--- src/rtl/hazard_unit_v.sv ---
// Hazard unit for the 5-stage vector pipeline: operand forwarding, load-use and
// branch stall/flush control, plus a registered sequencer for multi-beat vector memory ops.
`timescale 1ns/1ps
module hazard_unit_v #(
  parameter int REG_ADDR_W = 4,
  parameter int VMEM_BEATS = 4
) (
  input  logic                  clk,
  input  logic                  reset,
  input  logic [REG_ADDR_W-1:0] RA1D,
  input  logic [REG_ADDR_W-1:0] RA2D,
  input  logic [REG_ADDR_W-1:0] RA1E,
  input  logic [REG_ADDR_W-1:0] RA2E,
  input  logic [REG_ADDR_W-1:0] WA3E,
  input  logic [REG_ADDR_W-1:0] WA3M,
  input  logic [REG_ADDR_W-1:0] WA3W,
  input  logic                  RegWriteM,
  input  logic                  RegWriteW,
  input  logic                  MemtoRegE,
  input  logic                  BranchTakenE,
  input  logic                  VMemStartM,
  input  logic                  VMemAck,
  output logic [1:0]            ForwardAE,
  output logic [1:0]            ForwardBE,
  output logic                  StallF,
  output logic                  StallD,
  output logic                  StallE,
  output logic                  StallM,
  output logic                  FlushD,
  output logic                  FlushE,
  output logic                  FlushW,
  output logic                  VBusy
);

  localparam int CNT_W = $clog2(VMEM_BEATS + 1);

  typedef enum logic {RUN = 1'b0, VMEM = 1'b1} state_t;

  state_t           state;
  logic [CNT_W-1:0] cnt;
  logic             vbusy_q;
  logic             ld_stall;

  // The M-stage result is younger than W, so it wins when both match.
  function automatic logic [1:0] fwd_sel(
    input logic [REG_ADDR_W-1:0] ra,
    input logic [REG_ADDR_W-1:0] wa_m,
    input logic [REG_ADDR_W-1:0] wa_w,
    input logic                  we_m,
    input logic                  we_w
  );
    if (we_m && (wa_m == ra))      return 2'b10;
    else if (we_w && (wa_w == ra)) return 2'b01;
    else                           return 2'b00;
  endfunction

  assign ld_stall = MemtoRegE & ((WA3E == RA1D) | (WA3E == RA2D));

  always_ff @(posedge clk) begin
    if (reset) begin
      state   <= RUN;
      cnt     <= '0;
      vbusy_q <= 1'b0;
    end else begin
      case (state)
        RUN: begin
          if (VMemStartM) begin
            state   <= VMEM;
            cnt     <= CNT_W'(VMEM_BEATS);
            vbusy_q <= 1'b1;
          end
        end
        VMEM: begin
          // Further start pulses are ignored: M is frozen while beats drain.
          if (VMemAck && (cnt != '0)) begin
            cnt <= cnt - CNT_W'(1);
            if (cnt == CNT_W'(1)) begin
              state   <= RUN;
              vbusy_q <= 1'b0;
            end
          end
        end
      endcase
    end
  end

  always_comb begin
    ForwardAE = 2'b00;
    ForwardBE = 2'b00;
    StallF    = 1'b0;
    StallD    = 1'b0;
    StallE    = 1'b0;
    StallM    = 1'b0;
    FlushD    = 1'b0;
    FlushE    = 1'b0;
    FlushW    = 1'b0;
    VBusy     = 1'b0;
    if (reset) begin
      FlushD = 1'b1;
      FlushE = 1'b1;
      FlushW = 1'b1;
    end else begin
      ForwardAE = fwd_sel(RA1E, WA3M, WA3W, RegWriteM, RegWriteW);
      ForwardBE = fwd_sel(RA2E, WA3M, WA3W, RegWriteM, RegWriteW);
      VBusy     = vbusy_q;
      if (state == VMEM) begin
        // Whole front end frozen; a bubble into W avoids a duplicate writeback.
        StallF = 1'b1;
        StallD = 1'b1;
        StallE = 1'b1;
        StallM = 1'b1;
        FlushW = 1'b1;
      end else begin
        StallF = ld_stall;
        StallD = ld_stall;
        FlushE = ld_stall | BranchTakenE;
        FlushD = BranchTakenE;
      end
    end
  end

endmodule

--- config.mk ---
export PLATFORM = asap7
export DESIGN_NAME = hazard_unit_v
export DESIGN_NICKNAME = d
export VERILOG_FILES = /design/src/rtl/hazard_unit_v.sv
export SDC_FILE = /design/constraint.sdc
export NUM_CORES = 1
export LEC_CHECK = 0
export ABC_AREA = 1
export BUFFER_PORTS_ARGS = -buffer_cell BUFx4_ASAP7_75t_R
export CAP_MARGIN = 20
export CORE_AREA = 1 1 6.5 6.7
export CORNER = BC
export DETAILED_ROUTE_END_ITERATION = 7
export DIE_AREA = 0 0 7.5 7.7
export PLACE_DENSITY_LB_ADDON = 0.05
export SLEW_MARGIN = 5
export SYNTH_ARGS = -nofsm -noshare
export SYNTH_HDL_FRONTEND = slang
export SYNTH_SLANG_ARGS = --single-unit
--- constraint.sdc ---
# times in ps, capacitances in fF
create_clock -name clk -period 120 [get_ports clk]
set_input_delay 12 -clock clk [delete_from_list [all_inputs] [get_ports clk]]
set_output_delay 12 -clock clk [all_outputs]
set_load 0.5 [all_outputs]
==> impl_results.md, run 1 <==
* Worst-Margin Slew at between 30 and 40 ps
* Final Max Slew Viols at 0
* Post-synthesis instance area at between 10 and 15 um2
* Status: finished with violations
* Starting Density at roughly 41%
* Post-synth top cells: XNOR2x2 (16), NAND2x1 (12), NOR2x1 (12)
* Port bufs at 47
* Final Hold Fails at 0
* Core area at 29.5 um2
* Nets at between 150 and 200
* N_diodes at 0
* Yosys reg bits at 5
* Iteration-0 DRC Markers at 0
* First-pass GRT wire length at ~430 um
* Largest area contributor in the netlist: XNOR2x2
* Largest net degree at the start of global routing at 9
* Row count at 20
* Clk sinks at 5
* Leak at approximately 0.014 uW
* Die area at 57.8 um2
* Clock latency on the worst-skew pair at 27 ps
* Global route overflow at 0
* Slowest cell on crit path: DFFHQNx2
* H-tree Lvls at 1
* Syn Inst Count at 99
* Data required, critical path at between 100 and 150 ps
* Longest Clk Path Bufs at 2
* CP arrival at between 100 and 150 ps
* Filler cells at 180
* Asr flop ratio synth at 0%
* Total GRT Usage at approximately 5.7%
* CP Capture Type: output pin
* Sequential cell area fraction in the yosys report at 12.0%
* Clock slew at reported path FFs at 10 ps
* Slew HR at between 80 and 90%
* Vias post-DR at 1015
* Warnings, synthesis at 1
* First drt pass iteration count at 1
* CP delay by family, top: flip-flops
* Synth Area per Inst at about 0.12 um2
* CP startpoint kind: flip-flop
* Drt via density at 5.10
* Crit Path Max Fanout at 3
* DR WL/cell at ~1.3 um
* Hold WC Path Type: input pin to flip-flop
* Power Total at 383 uW
* Final worst slack at -17.6 ps
* Period minus WS final at approximately 140 ps
* Vias in the first global route at 1108
* WP buf/inv at 2
* HPWL Detailed at about 240 um
* Hold-fix buffers, CTS at 0
* M4 routed wirelength at 29 um
* M3 wire len at 119 um
* PwrDens at roughly 20000 nW/um2
* Total of max-cap violations at 0
* Peak per-stage delay on the critical path at 49 ps
* TritonCTS Buffers at 3
* Maximum VDD drop at between 0.01 and 0.015 V
* Syn_nets at 135
* CTS tree: built
* Setup Skew at between 1 and 1.5 ps
* Top cells by area, synth: XNOR2x2 (21%), DFFHQNx1 (12%), XOR2x2 (11%), NAND2x1 (8.7%), NOR2x1 (8.7%)
* Die height at about 7.7 um
* Ratio of cells with drive above 1 in the final layout at about 68%
* Yosys cell types at 21
* Area delta synth->final at 61.2%
* Final worst-path cycle share at 115%
* Most common cell in the netlist: XNOR2x2
* Top cell type's share of synthesized area at a little over a fifth
* Crit-path cells: BUFx6f -> NAND2x1 -> BUFx4
* Num ports at 48
* Post-layout util at roughly 66%
* Failing checks: setup timing
* Die width at about 7.5 um
* Routed length on M2 at between 70 and 80 um
* Max Freq at between 7000 and 8000 MHz
* Drt total wl at ~250 um
* Final ANT Viol Nets at 0
* RSZ-0062 raised after global routing: true
* Highest metal layer with signal wires: M5
* Top FF cell, synth: DFFHQNx1
* DR DRC count at 0
* Routability cong. at about 0.47
* Final setup viols at 12
* Root buffer cell: BUFx2
* Crit Path Class: flip-flop to output pin
[state kept, by name, indices dropped and copies added (netlist names)]
register	flops
state	1
cnt	3
vbusy_q	1
[final cells by class]
class | instances | area, um2 | area share, %
sequential | 5 | 1.47 | 7.53
timing repair buffer | 60 | 6.42 | 32.8
multi-input combinational | 81 | 9.74 | 49.8
tap | 40 | 1.17 | 5.97
clock buffer | 4 | 0.292 | 1.49
inverter | 9 | 0.467 | 2.39
[path summary, 6_finish.rpt]
check	startpoint	endpoint	slack [ps]	cells past startpoint
hold reg to reg	vbusy_q	vbusy_q	46	3
setup / recovery	state	FlushW	-18	3
setup reg to reg	state	cnt[2]	-14	6
hold / removal	reset	cnt[1]	14	3
[routing by layer]
layer	global-route usage (%)	vias to the layer above
M1	-	430
M2	8.75	497
M3	11.7	59
M4	3.25	29
M5	4.67	0
M6	0	0
M7	0	-
[power breakdown]
part | internal, uW | total [uW] | switching, uW
Combinational | 146 | 233 | 87.4
Clock | 43.7 | 72.3 | 28.6
Sequential | 71.7 | 77.4 | 5.75
Total | 261 | 383 | 122
[cell families (layout without fill, tap and decap cells)]
logic type | count (synthesis) | in the layout | synth area share, %
buffers and inverters | 13 | 73 | 8.17
xor gates and xnor gates | 24 | 24 | 31.7
DFF | 5 | 5 | 12.0
AOI/OAI and AO/OA | 19 | 19 | 17.3
and+or+nand+nor | 38 | 38 | 30.8
[worst register-to-register path: cells and delay by family (launching register included)]
kind	cells	stage delay [ps]
DFF	1	49
buffers and inverters	3	38
AOI/OAI and AO/OA	2	30
and+or+nand+nor	1	10
[placed cells by master (no fill, tap or decap)]
cell type and instances:
BUFx4f 11, AOI22x1 1, INVx1 6, AOI21x1 7
AND3x1 4, BUFx6f 6, BUFx2 4, OA211x2 1
OAI21x1 3, AO21x1 3, AND2x4 1, BUFx4 34
OA21x2 4, AND2x2 3, NOR2x2 2, NAND2x2 5
XOR2x2 8, DFFHQNx2 1, BUFx3 9, XNOR2x2 16
DFFHQNx1 4, NOR2x1 11, NAND2x1 12, INVx4 1
INVx2 2
[what timing repair did]
action	in CTS	in global routing
gates resized for setup	20	4
setup endpoints to repair	13	15
pin swaps	14	7
setup buffers	2	0
[through the flow]
stage	instances	TNS [ps]	area [um2]	setup WS [ps]	hold slack [ps]
detailed placement	193	-75.9	18.6	-13.9	41.7
global placement	193	-66.7	18.6	-11.5	41.3
CTS	199	-136	19.5	-17.8	12.9
floorplan	99	-50.3	12.1	-14.7	21.5
finish	199	-143	19.6	-17.6	13.8
global route	199	-182	19.6	-21.3	13.1
Note: power is estimated with default switching activity, not from simulation.
==> inputs of run 2 (changes only) <==
--- a/config.mk
+++ b/config.mk
@@ -13,6 +13,7 @@
 export DETAILED_ROUTE_END_ITERATION = 7
 export DIE_AREA = 0 0 7.5 7.7
 export PLACE_DENSITY_LB_ADDON = 0.05
+export SETUP_SLACK_MARGIN = 40.0
 export SLEW_MARGIN = 5
 export SYNTH_ARGS = -nofsm -noshare
 export SYNTH_HDL_FRONTEND = slang
==> run 2 against run 1 <==
- the run still ends with setup timing unresolved
- sequential share of layout area decreased by 0.67 points
- cell count increased by 2.0%
- core utilization increased by 6.4 points
- critical endpoint is now FlushE
- register-to-register slack about the same
- via count decreased by 1.8%
- critical path depth increased by 1
- sequential cell count unchanged
- sequential power about the same
- critical path type unchanged
- final area increased by 9.7%
==> impl_results.md, run 2 (same netlist as run 1, synthesis figures left out) <==
* Final setup viols at 12
* RSZ-0062 raised after global routing: true
* Crit Path Class: flip-flop to output pin
* Power Total at 409 uW
* Crit-path cells: BUFx6f -> NOR2x2 -> AOI21x1 -> BUFx4f
* Nets at 200
* CP Capture Type: output pin
* CP arrival at roughly 130 ps
* H-tree Lvls at 1
* Port bufs at 47
* Root buffer cell: BUFx2
* HPWL Detailed at about 240 um
* Status: finished with violations
* Slew HR at about 90%
* Period minus WS final at roughly 140 ps
* Hold WC Path Type: input pin to flip-flop
* Row count at 20
* Data required, critical path at between 100 and 150 ps
* Flop2flop setup slack at -15 ps
* Global route overflow at 0
* Regs by FF count: cnt (3), state (1), vbusy_q (1)
* CP startpoint kind: flip-flop
* Peak per-stage delay on the critical path at 50 ps
* Worst R2R Start: state
* DR DRC count at 0
* Most frequent cells in the layout: BUFx4 (21), XNOR2x2 (16), BUFx4f (16)
* N_diodes at 0
* Final Hold Fails at 0
* DR WL/cell at between 1 and 1.5 um
* Vias post-DR at 997
* Post-route cell area at about 21 um2
* First-pass GRT wire length at between 400 and 500 um
* Num ports at 48
* Drt via density at 4.91
* Routability cong. at a little under 0.5
* Longest Clk Path Bufs at 2
* Total of max-cap violations at 0
* Setup Skew at 1.66 ps
* Vias in the first global route at between 1000 and 1500
* Worst r2r dst: cnt[2]
* Placed cell areas at ~19 um2
* Total GRT Usage at around 6.2%
* CTS tree: built
* Worst-Margin Slew at about 33 ps
* Worst Setup SP: state
* Failing checks: setup timing
* Clk sinks at 5
* R2R cell count at 6
* Crit Path Max Fanout at 4
* Leak at between 0.015 and 0.02 uW
* Starting Density at between 40% and 50%
* Final Max Slew Viols at 0
* PwrDens at ~19000 nW/um2
* Area delta synth->final at 76.8%
* Core area at a little under 30 um2
* Die area at slightly below 60 um2
* Die width at approximately 7.5 um
* Maximum VDD drop at 0.0101 V
* Final worst slack at -19.6 ps
* Clock latency on the worst-skew pair at 27 ps
* Ratio of cells with drive above 1 in the final layout at a little over two thirds
* Critical Path Sink: FlushE
* Max Freq at just over 7000 MHz
* Drt total wl at between 200 and 300 um
* Final worst-path cycle share at 116%
* Final ANT Viol Nets at 0
* First drt pass iteration count at 2
* Top reg by flops: cnt
* TritonCTS Buffers at 3
* Clock slew at reported path FFs at 10 ps
* Die height at 7.70 um
* Worst Hold Depth at 3
* Max reg flops at 3
* Largest net degree at the start of global routing at 9
* Commonest non-fill, non-tap cell in the layout: BUFx4
* Iteration-0 DRC Markers at 8
* Slowest cell on crit path: DFFHQNx2
[run 2: cell count changes in the layout (fill, tap and decap cells not counted), moves of 5 or more]
cell	before	now
BUFx6f	6	11
BUFx12f	0	6
BUFx4	34	21
BUFx4f	11	16
[run 2: cell type report]
cell class | count | area, um2
fill | 158 | 8.00
multi-input combinational | 81 | 9.97
tap | 40 | 1.17
timing repair buffer | 64 | 8.06
clock buffer | 4 | 0.292
inverter | 9 | 0.481
sequential | 5 | 1.47
[run 2: worst min-delay path by stage]
| stage | endpoint | slack (ps) | from |
|---|---|---|---|
| 2_1_floorplan | cnt[1] | 22 | reset |
| 3_3_place_gp | cnt[2] | 43 | reset |
| 3_5_place_dp | cnt[2] | 43 | reset |
| 4_1_cts | cnt[2] | 13 | reset |
| 5_1_grt | cnt[2] | 7 | reset |
| 6_report | cnt[2] | 7 | reset |
[run 2: per-stage QoR]
step | cells | hold slack (ps) | utilization (%) | TNS, ps | worst slack, ps
after floorplan | 99 | 22.2 | - | -49.9 | -14.6
after global placement | 193 | 42.5 | 63.5 | -67.0 | -10.9
after detailed placement | 193 | 42.7 | 63.5 | -79.0 | -13.4
after CTS | 202 | 13.2 | 70.4 | -157 | -19.7
after global routing | 203 | 6.81 | 72.8 | -199 | -23.3
final | 203 | 7.14 | 72.8 | -156 | -19.6
[run 2: timing repair]
action | 4_1_cts | 5_1_grt
setup endpoints to repair | 17 | 17
hold buffers | 0 | 0
pin swaps | 34 | 17
setup buffers | 5 | 1
gates resized for setup | 45 | 8
[run 2: critical path, delay by kind of cell, from the launching register on]
family | cells | cell delay [ps]
compound gates | 1 | 8
buf+inv | 2 | 32
flops | 1 | 50
simple gates | 1 | 9
[run 2: report_power, final]
| part | total, uW | internal, uW | switching (uW) |
|---|---|---|---|
| clock | 71.8 | 43.7 | 28.1 |
| combinational | 259 | 168 | 91.3 |
| sequential | 77.7 | 71.7 | 5.99 |
| total | 409 | 283 | 125 |
[run 2: per-layer routing]
layer  global-route usage, %  vias up  routed length [um]
M2                      10.2      473                  78
M3                      12.3       59                 122
M5                      4.59        0                  28
M7                         0        -                   0
M6                         0        0                   0
M1                         -      436                   -
M4                      3.46       29                  28
